$ cat src/rtl/hbm_read_gen_if.sv
// AXI3 read-address channel between the HBM read generator and one pseudo-channel port.
interface hbm_read_gen_if #(
  parameter int unsigned ADDR_WIDTH = 33,
  parameter int unsigned ID_WIDTH   = 6
);
  logic                  ARVALID;
  logic [ADDR_WIDTH-1:0] ARADDR;
  logic [ID_WIDTH-1:0]   ARID;
  logic [3:0]            ARLEN;
  logic [2:0]            ARSIZE;
  logic [1:0]            ARBURST;
  logic                  ARREADY;

  modport master (output ARVALID, ARADDR, ARID, ARLEN, ARSIZE, ARBURST, input ARREADY);
  modport slave  (input ARVALID, ARADDR, ARID, ARLEN, ARSIZE, ARBURST, output ARREADY);
endinterface

$ cat src/rtl/hbm_read_gen.sv
// HBM read-address generator: walks B and bit-sliced A for N epochs and issues AXI3 AR bursts
// under an outstanding-read credit limit, with abort-and-drain.
module hbm_read_gen #(
  parameter int unsigned ADDR_WIDTH        = 33,
  parameter int unsigned DATA_WIDTH        = 256,
  parameter int unsigned ID_WIDTH          = 6,
  parameter int unsigned BURST_LEN         = 4,
  parameter int unsigned MAX_OUTSTANDING   = 16,
  parameter int unsigned CHAN_SHIFT        = 28,
  parameter int unsigned FEATS_PER_CHUNK   = 64,
  parameter int unsigned BITS_PER_BURST    = 2,
  parameter int unsigned SAMPLES_PER_BLOCK = 8,
  parameter int unsigned B_PERIOD          = 8,
  parameter int unsigned A_TAG             = 1,
  parameter int unsigned B_TAG             = 0
) (
  input  logic                  hbm_clk,
  input  logic                  hbm_areset,
  input  logic                  start,
  input  logic                  abort,
  input  logic [ADDR_WIDTH-1:0] addr_a,
  input  logic [ADDR_WIDTH-1:0] addr_b,
  input  logic [31:0]           number_of_epochs,
  input  logic [31:0]           number_of_samples,
  input  logic [31:0]           dimension,
  input  logic [31:0]           number_of_bits,
  input  logic [7:0]            engine_id,
  input  logic [31:0]           araddr_stride,
  hbm_read_gen_if.master        m_axi,
  input  logic                  rlast_fire,
  output logic                  busy,
  output logic                  hbm_read_done,
  output logic [7:0]            outstanding,
  output logic [31:0]           rd_addr_cnt,
  output logic [31:0]           rd_sum_cnt
);
  localparam int unsigned AW          = ADDR_WIDTH;
  localparam int unsigned CHUNK_BYTES = BURST_LEN * DATA_WIDTH / 8;

  typedef enum logic [2:0] {
    ST_IDLE, ST_SETUP, ST_EPOCH, ST_B_ISSUE, ST_A_ISSUE, ST_DRAIN, ST_DONE
  } state_t;

  state_t          state_q, state_d;
  logic            start_q;
  logic [31:0]     epochs_q, samples_q, dim_q, bits_q;
  logic [AW-1:0]   addr_a_q, addr_b_q, stride_q, base_a_q, base_b_q, blk_bytes_q;
  logic [7:0]      engine_q;
  logic [31:0]     chunks_q, blocks_q, planes_q;
  logic [31:0]     epoch_q, blk_q, chunk_q, plane_q, bp_cnt_q;
  logic [AW-1:0]   b_off_q, blk_off_q, chunk_off_q, plane_off_q;
  logic            arvalid_q;
  logic [AW-1:0]   araddr_q;
  logic [ID_WIDTH-1:0] arid_q;

  logic start_edge, hs, slot_free, credit_ok, rl_dec;
  logic plane_wrap, chunk_wrap, blk_last, bp_wrap;
  logic start_go, epoch_clr, issue_b, issue_a, enter_done;
  logic [31:0]   chunks_calc, blocks_calc, planes_calc;
  logic [AW-1:0] chan_base;

  assign start_edge = start & ~start_q;
  assign hs         = arvalid_q & m_axi.ARREADY;
  assign slot_free  = ~arvalid_q | m_axi.ARREADY;
  // The accepting handshake this cycle already consumes a credit.
  assign credit_ok  = (9'(outstanding) + 9'(hs)) < 9'(MAX_OUTSTANDING);
  assign rl_dec     = rlast_fire & (outstanding != 8'd0);
  assign plane_wrap = (plane_q + 32'd1) >= planes_q;
  assign chunk_wrap = (chunk_q + 32'd1) >= chunks_q;
  assign blk_last   = (blk_q + 32'd1) == blocks_q;
  assign bp_wrap    = (bp_cnt_q + 32'd1) == 32'(B_PERIOD);

  assign chunks_calc = (dim_q == 32'd0) ? 32'd1 : (dim_q - 32'd1) / 32'(FEATS_PER_CHUNK) + 32'd1;
  assign blocks_calc = (samples_q == 32'd0) ? 32'd0
                     : (samples_q - 32'd1) / 32'(SAMPLES_PER_BLOCK) + 32'd1;
  assign planes_calc = (bits_q / 32'(BITS_PER_BURST) == 32'd0) ? 32'd1 : bits_q / 32'(BITS_PER_BURST);
  assign chan_base   = AW'(engine_q) << CHAN_SHIFT;

  assign m_axi.ARVALID = arvalid_q;
  assign m_axi.ARADDR  = araddr_q;
  assign m_axi.ARID    = arid_q;
  assign m_axi.ARLEN   = 4'(BURST_LEN - 1);
  assign m_axi.ARSIZE  = 3'($clog2(DATA_WIDTH / 8));
  assign m_axi.ARBURST = 2'b01;

  always_ff @(posedge hbm_clk or posedge hbm_areset) begin
    if (hbm_areset) state_q <= ST_IDLE;
    else            state_q <= state_d;
  end

  // Next state and per-cycle action strobes.
  always_comb begin
    state_d    = state_q;
    start_go   = 1'b0;
    epoch_clr  = 1'b0;
    issue_b    = 1'b0;
    issue_a    = 1'b0;
    enter_done = 1'b0;
    case (state_q)
      ST_IDLE, ST_DONE: if (start_edge) begin
        start_go = 1'b1;
        state_d  = ST_SETUP;
      end
      ST_SETUP: state_d = ST_EPOCH;
      ST_EPOCH: begin
        if (abort || epoch_q == epochs_q || blocks_q == 32'd0) state_d = ST_DRAIN;
        else begin
          epoch_clr = 1'b1;
          state_d   = ST_B_ISSUE;
        end
      end
      ST_B_ISSUE: begin
        if (abort) begin
          if (slot_free) state_d = ST_DRAIN;
        end else if (slot_free && credit_ok) begin
          issue_b = 1'b1;
          state_d = ST_A_ISSUE;
        end
      end
      ST_A_ISSUE: begin
        if (abort) begin
          if (slot_free) state_d = ST_DRAIN;
        end else if (slot_free && credit_ok) begin
          issue_a = 1'b1;
          if (plane_wrap && chunk_wrap) begin
            if (blk_last)     state_d = ST_EPOCH;
            else if (bp_wrap) state_d = ST_B_ISSUE;
          end
        end
      end
      ST_DRAIN: if (!arvalid_q && outstanding == 8'd0) begin
        enter_done = 1'b1;
        state_d    = ST_DONE;
      end
      default: state_d = ST_IDLE;
    endcase
  end

  // Configuration, walk counters and incremental address offsets.
  always_ff @(posedge hbm_clk or posedge hbm_areset) begin
    if (hbm_areset) begin
      start_q <= 1'b0;
      epochs_q <= '0; samples_q <= '0; dim_q <= '0; bits_q <= '0;
      addr_a_q <= '0; addr_b_q <= '0; stride_q <= '0; engine_q <= '0;
      base_a_q <= '0; base_b_q <= '0; blk_bytes_q <= '0;
      chunks_q <= '0; blocks_q <= '0; planes_q <= '0;
      epoch_q <= '0; blk_q <= '0; chunk_q <= '0; plane_q <= '0; bp_cnt_q <= '0;
      b_off_q <= '0; blk_off_q <= '0; chunk_off_q <= '0; plane_off_q <= '0;
    end else begin
      start_q <= start;
      if (start_go) begin
        epochs_q  <= number_of_epochs;
        samples_q <= number_of_samples;
        dim_q     <= dimension;
        bits_q    <= number_of_bits;
        addr_a_q  <= addr_a;
        addr_b_q  <= addr_b;
        stride_q  <= AW'(araddr_stride);
        engine_q  <= engine_id;
      end
      if (state_q == ST_SETUP) begin
        chunks_q    <= chunks_calc;
        blocks_q    <= blocks_calc;
        planes_q    <= planes_calc;
        blk_bytes_q <= AW'(64'(chunks_calc) * 64'(CHUNK_BYTES));
        base_a_q    <= chan_base + addr_a_q;
        base_b_q    <= chan_base + addr_b_q;
        epoch_q     <= '0;
      end
      if (epoch_clr) begin
        blk_q <= '0; chunk_q <= '0; plane_q <= '0; bp_cnt_q <= '0;
        b_off_q <= '0; blk_off_q <= '0; chunk_off_q <= '0; plane_off_q <= '0;
      end
      if (issue_b) b_off_q <= b_off_q + AW'(CHUNK_BYTES);
      if (issue_a) begin
        if (!plane_wrap) begin
          plane_q     <= plane_q + 32'd1;
          plane_off_q <= plane_off_q + stride_q;
        end else begin
          plane_q     <= '0;
          plane_off_q <= '0;
          if (!chunk_wrap) begin
            chunk_q     <= chunk_q + 32'd1;
            chunk_off_q <= chunk_off_q + AW'(CHUNK_BYTES);
          end else begin
            chunk_q     <= '0;
            chunk_off_q <= '0;
            blk_q       <= blk_q + 32'd1;
            blk_off_q   <= blk_off_q + blk_bytes_q;
            bp_cnt_q    <= bp_wrap ? 32'd0 : bp_cnt_q + 32'd1;
            if (blk_last) epoch_q <= epoch_q + 32'd1;
          end
        end
      end
    end
  end

  // AR channel registers, credit counter and run status.
  always_ff @(posedge hbm_clk or posedge hbm_areset) begin
    if (hbm_areset) begin
      arvalid_q     <= 1'b0;
      araddr_q      <= '0;
      arid_q        <= '0;
      outstanding   <= '0;
      busy          <= 1'b0;
      hbm_read_done <= 1'b0;
      rd_addr_cnt   <= '0;
      rd_sum_cnt    <= '0;
    end else begin
      if (issue_b) begin
        arvalid_q <= 1'b1;
        araddr_q  <= base_b_q + b_off_q;
        arid_q    <= ID_WIDTH'(B_TAG);
      end else if (issue_a) begin
        arvalid_q <= 1'b1;
        araddr_q  <= base_a_q + blk_off_q + chunk_off_q + plane_off_q;
        arid_q    <= ID_WIDTH'(A_TAG);
      end else if (hs) begin
        arvalid_q <= 1'b0;
      end
      if (hs && !rl_dec)      outstanding <= outstanding + 8'd1;
      else if (!hs && rl_dec) outstanding <= outstanding - 8'd1;
      if (start_go) begin
        busy          <= 1'b1;
        hbm_read_done <= 1'b0;
        rd_addr_cnt   <= '0;
        rd_sum_cnt    <= '0;
      end else begin
        if (hs)   rd_addr_cnt <= rd_addr_cnt + 32'd1;
        if (busy) rd_sum_cnt  <= rd_sum_cnt + 32'd1;
        if (enter_done) begin
          busy          <= 1'b0;
          hbm_read_done <= 1'b1;
        end
      end
    end
  end
endmodule

$ cat src/flat_wrapper.sv
// flat-port wrapper written by rule: the top's interface ports become plain ports
module hbm_read_gen_flat 
#(
  parameter int unsigned ADDR_WIDTH        = 33,
  parameter int unsigned DATA_WIDTH        = 256,
  parameter int unsigned ID_WIDTH          = 6,
  parameter int unsigned BURST_LEN         = 4,
  parameter int unsigned MAX_OUTSTANDING   = 16,
  parameter int unsigned CHAN_SHIFT        = 28,
  parameter int unsigned FEATS_PER_CHUNK   = 64,
  parameter int unsigned BITS_PER_BURST    = 2,
  parameter int unsigned SAMPLES_PER_BLOCK = 8,
  parameter int unsigned B_PERIOD          = 8,
  parameter int unsigned A_TAG             = 1,
  parameter int unsigned B_TAG             = 0
)
  (hbm_clk, hbm_areset, start, abort, addr_a, addr_b, number_of_epochs, number_of_samples, dimension, number_of_bits, engine_id, araddr_stride, rlast_fire, busy, hbm_read_done, outstanding, rd_addr_cnt, rd_sum_cnt, m_axi_ARVALID, m_axi_ARADDR, m_axi_ARID, m_axi_ARLEN, m_axi_ARSIZE, m_axi_ARBURST, m_axi_ARREADY);
  hbm_read_gen_if #(.ADDR_WIDTH(ADDR_WIDTH), .ID_WIDTH(ID_WIDTH)) m_axi_i ();
  input  logic hbm_clk;
  input  logic hbm_areset;
  input  logic start;
  input  logic abort;
  input  logic [ADDR_WIDTH-1:0] addr_a;
  input  logic [ADDR_WIDTH-1:0] addr_b;
  input  logic [31:0] number_of_epochs;
  input  logic [31:0] number_of_samples;
  input  logic [31:0] dimension;
  input  logic [31:0] number_of_bits;
  input  logic [7:0] engine_id;
  input  logic [31:0] araddr_stride;
  input  logic rlast_fire;
  output logic busy;
  output logic hbm_read_done;
  output logic [7:0] outstanding;
  output logic [31:0] rd_addr_cnt;
  output logic [31:0] rd_sum_cnt;
  output wire logic [$bits(m_axi_i.ARVALID)-1:0] m_axi_ARVALID;
  output wire logic [$bits(m_axi_i.ARADDR)-1:0] m_axi_ARADDR;
  output wire logic [$bits(m_axi_i.ARID)-1:0] m_axi_ARID;
  output wire logic [$bits(m_axi_i.ARLEN)-1:0] m_axi_ARLEN;
  output wire logic [$bits(m_axi_i.ARSIZE)-1:0] m_axi_ARSIZE;
  output wire logic [$bits(m_axi_i.ARBURST)-1:0] m_axi_ARBURST;
  input wire logic [$bits(m_axi_i.ARREADY)-1:0] m_axi_ARREADY;
  assign m_axi_ARVALID = m_axi_i.ARVALID;
  assign m_axi_ARADDR = m_axi_i.ARADDR;
  assign m_axi_ARID = m_axi_i.ARID;
  assign m_axi_ARLEN = m_axi_i.ARLEN;
  assign m_axi_ARSIZE = m_axi_i.ARSIZE;
  assign m_axi_ARBURST = m_axi_i.ARBURST;
  assign m_axi_i.ARREADY = m_axi_ARREADY;
  hbm_read_gen #(.ADDR_WIDTH(ADDR_WIDTH), .DATA_WIDTH(DATA_WIDTH), .ID_WIDTH(ID_WIDTH), .BURST_LEN(BURST_LEN), .MAX_OUTSTANDING(MAX_OUTSTANDING), .CHAN_SHIFT(CHAN_SHIFT), .FEATS_PER_CHUNK(FEATS_PER_CHUNK), .BITS_PER_BURST(BITS_PER_BURST), .SAMPLES_PER_BLOCK(SAMPLES_PER_BLOCK), .B_PERIOD(B_PERIOD), .A_TAG(A_TAG), .B_TAG(B_TAG)) u_core (.hbm_clk(hbm_clk), .hbm_areset(hbm_areset), .start(start), .abort(abort), .addr_a(addr_a), .addr_b(addr_b), .number_of_epochs(number_of_epochs), .number_of_samples(number_of_samples), .dimension(dimension), .number_of_bits(number_of_bits), .engine_id(engine_id), .araddr_stride(araddr_stride), .m_axi(m_axi_i), .rlast_fire(rlast_fire), .busy(busy), .hbm_read_done(hbm_read_done), .outstanding(outstanding), .rd_addr_cnt(rd_addr_cnt), .rd_sum_cnt(rd_sum_cnt));
endmodule
$ cat config.mk
export PLATFORM = asap7
export DESIGN_NAME = hbm_read_gen_flat
export DESIGN_NICKNAME = d
export VERILOG_FILES = /design/src/rtl/hbm_read_gen_if.sv /design/src/rtl/hbm_read_gen.sv /design/src/flat_wrapper.sv
export SDC_FILE = /design/constraint.sdc
export NUM_CORES = 2
export LEC_CHECK = 0
export ABC_CLOCK_PERIOD_IN_PS = 2530
export BUFFER_PORTS_ARGS = -buffer_cell BUFx2_ASAP7_75t_R
export CAP_MARGIN = 0
export CORE_MARGIN = 2
export CORE_UTILIZATION = 56
export CORNER = TC
export DETAILED_ROUTE_END_ITERATION = 10
export PLACE_DENSITY = 0.82
export RECOVER_POWER = 25
export SLEW_MARGIN = 20
export SYNTH_ARGS = -nofsm -noshare
export SYNTH_HDL_FRONTEND = slang
export SYNTH_SLANG_ARGS = --single-unit
$ cat constraint.sdc
# times in ps, capacitances in fF
create_clock -name hbm_clk -period 2530 [get_ports hbm_clk]
set_input_delay 506 -clock hbm_clk [delete_from_list [all_inputs] [get_ports hbm_clk]]
set_output_delay 506 -clock hbm_clk [all_outputs]
set_load 5 [all_outputs]
$ cat asap7_excerpts/config.mk
# Some lines of asap7/config.mk
# The design's config.mk overrides what is set with ?=.
export DONT_USE_CELLS          = *x1p*_ASAP7* *xp*_ASAP7*
export DONT_USE_CELLS          += SDF* ICG*
export IO_PLACER_H             ?= M4
export IO_PLACER_V             ?= M5
export MIN_ROUTING_LAYER       ?= M2
export MIN_CLK_ROUTING_LAYER   ?= M4
export MAX_ROUTING_LAYER       ?= M7
$ cat asap7_excerpts/tech.lef
# Some lines of asap7/lef/asap7_tech_1x_201209.lef
LAYER M2
  TYPE ROUTING ;
  DIRECTION HORIZONTAL ;
  WIDTH 0.018 ;
  PITCH 0.045 0.036 ;
END M2
LAYER M3
  TYPE ROUTING ;
  DIRECTION VERTICAL ;
  PITCH 0.036 ;
  WIDTH 0.018 ;
END M3
LAYER M4
  TYPE ROUTING ;
  DIRECTION HORIZONTAL ;
  PITCH 0.048 ;
  WIDTH 0.024 ;
END M4
LAYER M5
  TYPE ROUTING ;
  DIRECTION VERTICAL ;
  PITCH 0.048 ;
  WIDTH 0.024 ;
END M5
LAYER M6
  TYPE ROUTING ;
  DIRECTION HORIZONTAL ;
  PITCH 0.064 ;
  WIDTH 0.032 ;
END M6
LAYER M7
  TYPE ROUTING ;
  DIRECTION VERTICAL ;
  PITCH 0.064 ;
  WIDTH 0.032 ;
  TYPE ROUTING ;
  DIRECTION VERTICAL ;
END M7
# Some lines of asap7/lef/asap7sc7p5t_28_R_1x_220121a.lef
SITE asap7sc7p5t
  CLASS CORE ;
  SIZE 0.054 BY 0.270 ;
END asap7sc7p5t
$ cat asap7_excerpts/setRC.tcl
# Some lines of asap7/setRC.tcl
# kohm/um and fF/um, for estimates until the routed wires are extracted.
set_layer_rc -layer M2 -resistance 4.62311E-02 -capacitance 1.84542E-01
set_layer_rc -layer M3 -resistance 3.63251E-02 -capacitance 1.53955E-01
set_layer_rc -layer M4 -resistance 2.03083E-02 -capacitance 1.89434E-01
set_layer_rc -layer M5 -resistance 1.93005E-02 -capacitance 1.71593E-01
set_layer_rc -layer M6 -resistance 1.18619E-02 -capacitance 1.76146E-01
set_layer_rc -layer M7 -resistance 1.25311E-02 -capacitance 1.47030E-01
set_wire_rc -signal -resistance 3.23151E-02 -capacitance 1.73323E-01
set_wire_rc -clock -resistance 5.13971E-02 -capacitance 1.44549E-01
$ cat asap7_excerpts/cells.lib
/* An excerpt, not the whole library; the values are those that the flow read. It holds, for a
   selection of cell families, the type with the most instances after synthesis. It also covers part
   of the worst setup path after synthesis. Delay tables are given for some arcs of that path. The
   other tables are samples, cut to their first index points. All files have the units and
   conditions of the first. Everything else is left out. */
/* asap7/lib/NLDM/asap7sc7p5t_INVBUF_RVT_TT_nldm_220122.lib.gz */
library (asap7sc7p5t_INVBUF_RVT_TT_nldm_211120) {
  delay_model : table_lookup;
  capacitive_load_unit (1,ff);
  leakage_power_unit : "1pW";
  time_unit : "1ps";
  voltage_unit : "1V";
  nom_temperature : 25;
  nom_voltage : 0.7;
  operating_conditions (PVT_0P7V_25C) {
    process : 1;
    temperature : 25;
    voltage : 0.7;
  }
  lu_table_template (delay_template_7x7_x1) {
    variable_1 : input_net_transition;
    variable_2 : total_output_net_capacitance;
  }
  cell (INVx1_ASAP7_75t_R) {
    area : 0.04374;
    leakage_power () {
      value : 51.1588;
    }
    pin (Y) {
      direction : output;
      function : "!A";
      timing () {
        related_pin : "A";
        timing_sense : negative_unate;
        timing_type : combinational;
        cell_fall (delay_template_7x7_x1) {
          index_1 ("5, 10, 20, 40, 80, 160, 320");
          index_2 ("0.72, 1.44, 2.88, 5.76, 11.52, 23.04, 46.08");
          values ( \
            "6.00518, 8.39622, 13.0781, 22.4237, 41.1426, 78.379, 153.031", \
            "7.71302, 10.1596, 14.8368, 24.1492, 42.761, 80.0613, 154.617", \
            "10.1061, 13.3743, 18.4017, 27.697, 46.399, 83.5346, 158.105", \
            "13.269, 17.8226, 24.5832, 35.049, 53.655, 90.7296, 165.181", \
            "17.3575, 23.7179, 33.1966, 47.1425, 68.0362, 105.158, 179.514", \
            "22.5185, 31.2389, 44.3655, 63.7283, 92.1292, 134.491, 208.906", \
            "28.6074, 40.4989, 58.5851, 85.3283, 124.678, 182.428, 267.697" \
          );
        }
      }
    }
    pin (A) {
      direction : input;
      capacitance : 0.619928;
    }
  }
}
/* asap7/lib/NLDM/asap7sc7p5t_SEQ_RVT_TT_nldm_220123.lib */
library (asap7sc7p5t_SEQ_RVT_TT_nldm_220123) {
  power_lut_template (passive_power_template_7x1) {
    variable_1 : input_transition_time;
  }
  cell (DFFASRHQNx1_ASAP7_75t_R) {
    area : 0.37908;
    leakage_power () {
      value : 288.555;
    }
    pin (QN) {
      direction : output;
      function : "IQN";
    }
    pin (CLK) {
      direction : input;
      capacitance : 0.462899;
      internal_power () {
        when : "(!D * !RESETN * !SETN * !QN)";
        rise_power (passive_power_template_7x1) {
          index_1 ("5, 10, 20");
          values ( \
            "0.267014, 0.264108, 0.259228" \
          );
        }
      }
    }
    pin (D) {
      direction : input;
      capacitance : 0.561679;
    }
    pin (RESETN) {
      direction : input;
      capacitance : 0.73979;
    }
    pin (SETN) {
      direction : input;
      capacitance : 1.07945;
    }
    ff (IQN,IQNN) {
      clear : "!SETN";
      clocked_on : "CLK";
      next_state : "!D";
      preset : "!RESETN";
    }
  }
}
/* asap7/lib/NLDM/asap7sc7p5t_SIMPLE_RVT_TT_nldm_211120.lib.gz */
library (asap7sc7p5t_SIMPLE_RVT_TT_nldm_211120) {
  lu_table_template (delay_template_7x7_x1) {
    variable_1 : input_net_transition;
    variable_2 : total_output_net_capacitance;
  }
  cell (NAND2x1_ASAP7_75t_R) {
    area : 0.08748;
    leakage_power () {
      value : 91.2355;
    }
    pin (Y) {
      direction : output;
      function : "(!A) + (!B)";
    }
    pin (A) {
      direction : input;
      capacitance : 0.990183;
    }
    pin (B) {
      direction : input;
      capacitance : 0.990331;
    }
  }
  cell (OR3x1_ASAP7_75t_R) {
    area : 0.08748;
    pin (Y) {
      direction : output;
      function : "(A) + (B) + (C)";
      timing () {
        related_pin : "C";
        timing_sense : positive_unate;
        timing_type : combinational;
        cell_fall (delay_template_7x7_x1) {
          index_1 ("5, 10, 20, 40, 80, 160, 320");
          index_2 ("0.72, 1.44, 2.88, 5.76, 11.52, 23.04, 46.08");
          values ( \
            "27.9606, 31.5357, 37.4773, 47.77, 66.8839, 104.335, 178.991", \
            "29.074, 32.6708, 38.621, 48.8835, 68.0187, 105.477, 180.134", \
            "31.1625, 34.7543, 40.6799, 50.9759, 70.111, 107.56, 182.219", \
            "34.8504, 38.4776, 44.4442, 54.7112, 73.8859, 111.315, 185.969", \
            "40.131, 43.9123, 50.0861, 60.5315, 79.814, 117.305, 191.944", \
            "47.9471, 51.9898, 58.5046, 69.3361, 88.8213, 126.511, 201.259", \
            "60.1479, 64.6324, 71.6151, 82.9485, 102.859, 140.383, 215.225" \
          );
        }
      }
    }
    pin (A) {
      direction : input;
      capacitance : 0.591509;
    }
    pin (B) {
      direction : input;
      capacitance : 0.553062;
    }
    pin (C) {
      direction : input;
      capacitance : 0.553348;
    }
  }
}
; Use of the excerpt's cells after synthesis
[synth_cell_usage]
columns = cell_type, n, area_um2
row1 = DFFASRHQNx1, 781, 296.061
row2 = INVx1, 552, 24.144
row3 = NAND2x1, 512, 44.790
row4 = OR3x1, 187, 16.359
row5 = types not in the excerpt (40), 3241, 360.578
row6 = all cells, 5273, 741.932

; Cell delays on the worst setup path before layout
; No wires, ideal clock.
[synth_launch]
kind = in2reg
port_arrival_ps = 506.0
[synth_arcs]
columns = cell_type, pins, edges, input_transition_ps, fanout, output_load_fF, arc_delay_ps, out_arrival_ps
row1 = INVx1, A->Y, rise->fall, 0.0, 1, 0.51, 3.6, 509.6
row2 = OR5x1, E->Y, fall->fall, 4.4, 5, 3.11, 58.0, 567.6
row3 = OR5x1, E->Y, fall->fall, 33.1, 5, 3.39, 64.4, 632.1
row4 = OR5x1, E->Y, fall->fall, 34.9, 4, 2.60, 61.2, 693.3
row5 = OR3x1, C->Y, fall->fall, 29.8, 5, 3.11, 43.3, 736.7
row6 = OR5x1, E->Y, fall->fall, 27.9, 5, 3.70, 64.9, 801.5
row7 = OR3x1, B->Y, fall->fall, 36.9, 4, 2.88, 44.4, 845.9
row8 = OR3x1, C->Y, fall->fall, 26.5, 7, 4.21, 46.7, 892.6
row9 = OR4x1, C->Y, fall->fall, 34.8, 4, 2.88, 52.6, 945.1
row10 = OR3x1, C->Y, fall->fall, 28.9, 4, 2.88, 42.4, 987.5
row11 = XNOR2x2, B->Y, fall->rise, 26.4, 1, 0.53, 32.2, 1019.7
row12 = AND2x2, B->Y, rise->rise, 9.6, 1, 0.56, 18.7, 1038.4
[synth_capture]
t_arrival_ps = 1038.4
required_ps = 2511.3
slack_ps = 1472.8

==> results.json <==
{
  "syn_avg_cell_area_um2": 0.141,
  "drv_slew": 435,
  "cap_violations": 2,
  "die_x_um": 40.4,
  "synth_commonest_cells": "781 x DFFASRHQNx1, 552 x INVx1, 512 x NAND2x1, 484 x OA21x2, 332 x AO21x1",
  "grt_pass1_wl_um": 24700,
  "core_area_mm2": 0.00131,
  "seq_area_frac_synth_pct": 39.9,
  "wirelength_um": 16200,
  "critPathRequiredTime_ps": 2654,
  "globalplace.congestion": 0.584,
  "setup_viol": 0,
  "synth_largest_area_cell": "DFFASRHQNx1",
  "gr-total-overflow": 0,
  "crit_fanout": 116,
  "max_freq_ghz": 0.845,
  "area_delta_synth_final_pct": 9.82,
  "clk_latency_ps": 110,
  "ant_nets": 0,
  "routed_via_density": 7.91,
  "min_path_type": "reg -> reg",
  "synth_top_area_share_pct": 39.9,
  "die-area_mm2": 0.00163,
  "relSlewSlack_pct": -138,
  "first_pass_iters": 4,
  "min_period_ps": 1184,
  "track_usage_pct": 11.5,
  "synthFlopType": "DFFASRHQNx1",
  "intPower_mw": 1.11,
  "finish.utilization_pct": 62.0,
  "numCtsBuffers": 44,
  "tightestPinTransition_ps": 762,
  "synth_cell_type_count": 44,
  "clk_pin_slew_ps": 16,
  "status": "finished with violations",
  "violations": "max-capacitance violations, max-slew violations",
  "vias": 51935,
  "cts_hold_buf": 0,
  "ir_drop_uv": 970,
  "cp-end-kind": "asynchronous set/reset pin",
  "rsz0062_at_grt": "no",
  "combPwrFrac_pct": 50.9,
  "post-cts-setup-buffers": 0,
  "power_leakage_nw": 617,
  "p_sw_mw": 0.721,
  "final-hold-violation-count": 0,
  "portBuffers": 344,
  "cts.sinks": 781,
  "swShare_pct": 39.3,
  "clock_skew_ps": 16.0,
  "finalSetupTns_ps": 0,
  "wl_per_cell_um": 2.46,
  "cts_tree": "done",
  "crit_type": "in -> async",
  "layout-drive-gt1-share_pct": 31.5,
  "clock_path_buffers": 3,
  "grt_pass1_vias": 45612,
  "cp.arrival_ps": 1308,
  "final.period_utilization_pct": 46.8,
  "ys.warnings.count": 1,
  "num_antenna_cells": 0,
  "die_y_um": 40.4,
  "hpwlAfterDp_um": 12000,
  "async_reset_ff_share_pct": 100,
  "ctsResizeCount": 0,
  "io_pins": 363,
  "power_frac_seq_pct": 33.9,
  "p_clk_share_pct": 15.2,
  "drt_iter0_drc": 1353,
  "syn_inst": 5273,
  "ys_top_cells_by_area": "DFFASRHQNx1 40%, OA21x2 6.7%, NAND2x1 6.0%, XNOR2x2 5.1%, AO21x1 3.9%",
  "synth.most_common_cell": "DFFASRHQNx1",
  "final_nets": 6515,
  "cts_root_buf": "BUFx8",
  "power.density_mw_per_mm2": 2250,
  "htreeDepth": 2,
  "start_util_pct": 56.4,
  "rows": 134,
  "start_kind": "primary input",
  "drcViolationCount": 0,
  "synth_seq_cells": 781,
  "grt_max_degree": 146,
  "netlist_area_um2": 742
}
-- cells in the final DEF (no fill, tap or decap), types with 16 or more instances in the layout --
master       count
AND2x2         209
AND3x1         171
AND4x1          59
AND5x1          33
AO21x1         332
AO221x1         22
AO22x1          28
AO32x1          54
AOI21x1        102
BUFx16f         40
BUFx2          359
BUFx3           16
BUFx8           16
DFFASRHQNx1    781
FAx1            77
INVx1          552
MAJx2          109
NAND2x1        512
NOR2x1         132
NOR3x1          25
OA211x2         71
OA21x2         484
OAI21x1        177
OAI22x1         30
OR2x2          175
OR3x1          187
OR4x1          105
OR5x1           53
TIEHIx1        786
XNOR2x2        235
XOR2x2         171
-- per-layer routing --
metal / vias up / track usage [%] / routed length, um
M1: 18735 / - / -
M2: 29164 / 27.5 / 5420
M3: 3726 / 22.8 / 7850
M4: 304 / 4.42 / 2510
M5: 6 / 1.73 / 407
M6: 0 / 0 / 2
M7: - / 0 / 0
-- area by class of cell --
cell class	count	area (um^2)
clock buffer	65	16.9
clock inverter	16	2.20
fill	6453	500
inverter	552	24.1
multi-input combinational	3638	400
sequential	781	296
tap	336	9.80
tie	795	34.8
timing repair buffer	386	31.3
-- flip-flops by register name, indices dropped and copies added (netlist names), 32 cells and up --
name / cells
u_core.epochs_q: 32
u_core.base_b_q: 33
u_core.bp_cnt_q: 32
u_core.rd_addr_cnt: 32
u_core.chunk_q: 32
u_core.addr_a_q: 33
u_core.rd_sum_cnt: 32
u_core.chunk_off_q: 33
u_core.addr_b_q: 33
u_core.dim_q: 32
u_core.epoch_q: 32
u_core.m_axi.ARADDR: 33
u_core.base_a_q: 33
u_core.stride_q: 32
u_core.blk_off_q: 33
u_core.samples_q: 32
u_core.blk_q: 32
u_core.plane_off_q: 33
-- power by group through the flow --
| stage | combinational [mW] | sequential [mW] | clock (mW) |
|---|---|---|---|
| after floorplan | 0.873 | 0.579 | 0 |
| after global placement | 0.910 | 0.625 | 0 |
| after detailed placement | 0.923 | 0.627 | 0 |
| after CTS | 0.926 | 0.620 | 0.281 |
| after global routing | 0.972 | 0.630 | 0.291 |
| final | 0.933 | 0.622 | 0.279 |
-- through the flow --
step | setup WS [ps] | total power, mW | instance area, um^2 | hold slack [ps] | std cells
6_report | 1346 | 1.83 | 815 | 58.1 | 6569
5_1_grt | 1296 | 1.89 | 815 | 59.2 | 6569
4_1_cts | 1505 | 1.83 | 813 | 57.6 | 6560
3_5_place_dp | 1407 | 1.55 | 793 | 57.4 | 6479
3_3_place_gp | 1412 | 1.53 | 793 | 57.3 | 6477
2_1_floorplan | 935 | 1.45 | 777 | 55.2 | 6066
-- worst paths after layout --
check / slack (ps) / cells after the start / end / startpoint
hold / removal: 58 / 1 / u_core.blk_off_q[8] / u_core.blk_off_q[8]
min in group asynchronous: 573 / 2 / u_core.samples_q[23] / hbm_areset
setup reg to reg: 1482 / 14 / u_core.blk_q[15] / u_core.plane_q[1]
setup / recovery: 1346 / 4 / u_core.stride_q[12] / hbm_areset
hold reg to reg: 58 / 1 / u_core.blk_off_q[8] / u_core.blk_off_q[8]
max in group hbm_clk: 1482 / 14 / u_core.blk_q[15] / u_core.plane_q[1]
-- worst max-delay path, stage by stage --
cell	delay [ps]
BUFx2	15
INVx1	266
BUFx2	268
BUFx6f	98
-- kinds of logic (layout without fill, tap and decap cells) --
family,after synthesis,count (layout),share of synthesized area [%]
AND/OR/NAND/NOR,1674,1674,20.8
AO/OA/AOI/OAI,1371,1371,20.2
buffers and inverters,852,1019,6.22
flip-flops,781,781,39.9
XOR/XNOR,407,407,8.80
adder cells (fa/ha/maj),186,186,4.05
other,2,795,0.0118
Power figures use the tool's default switching activity.
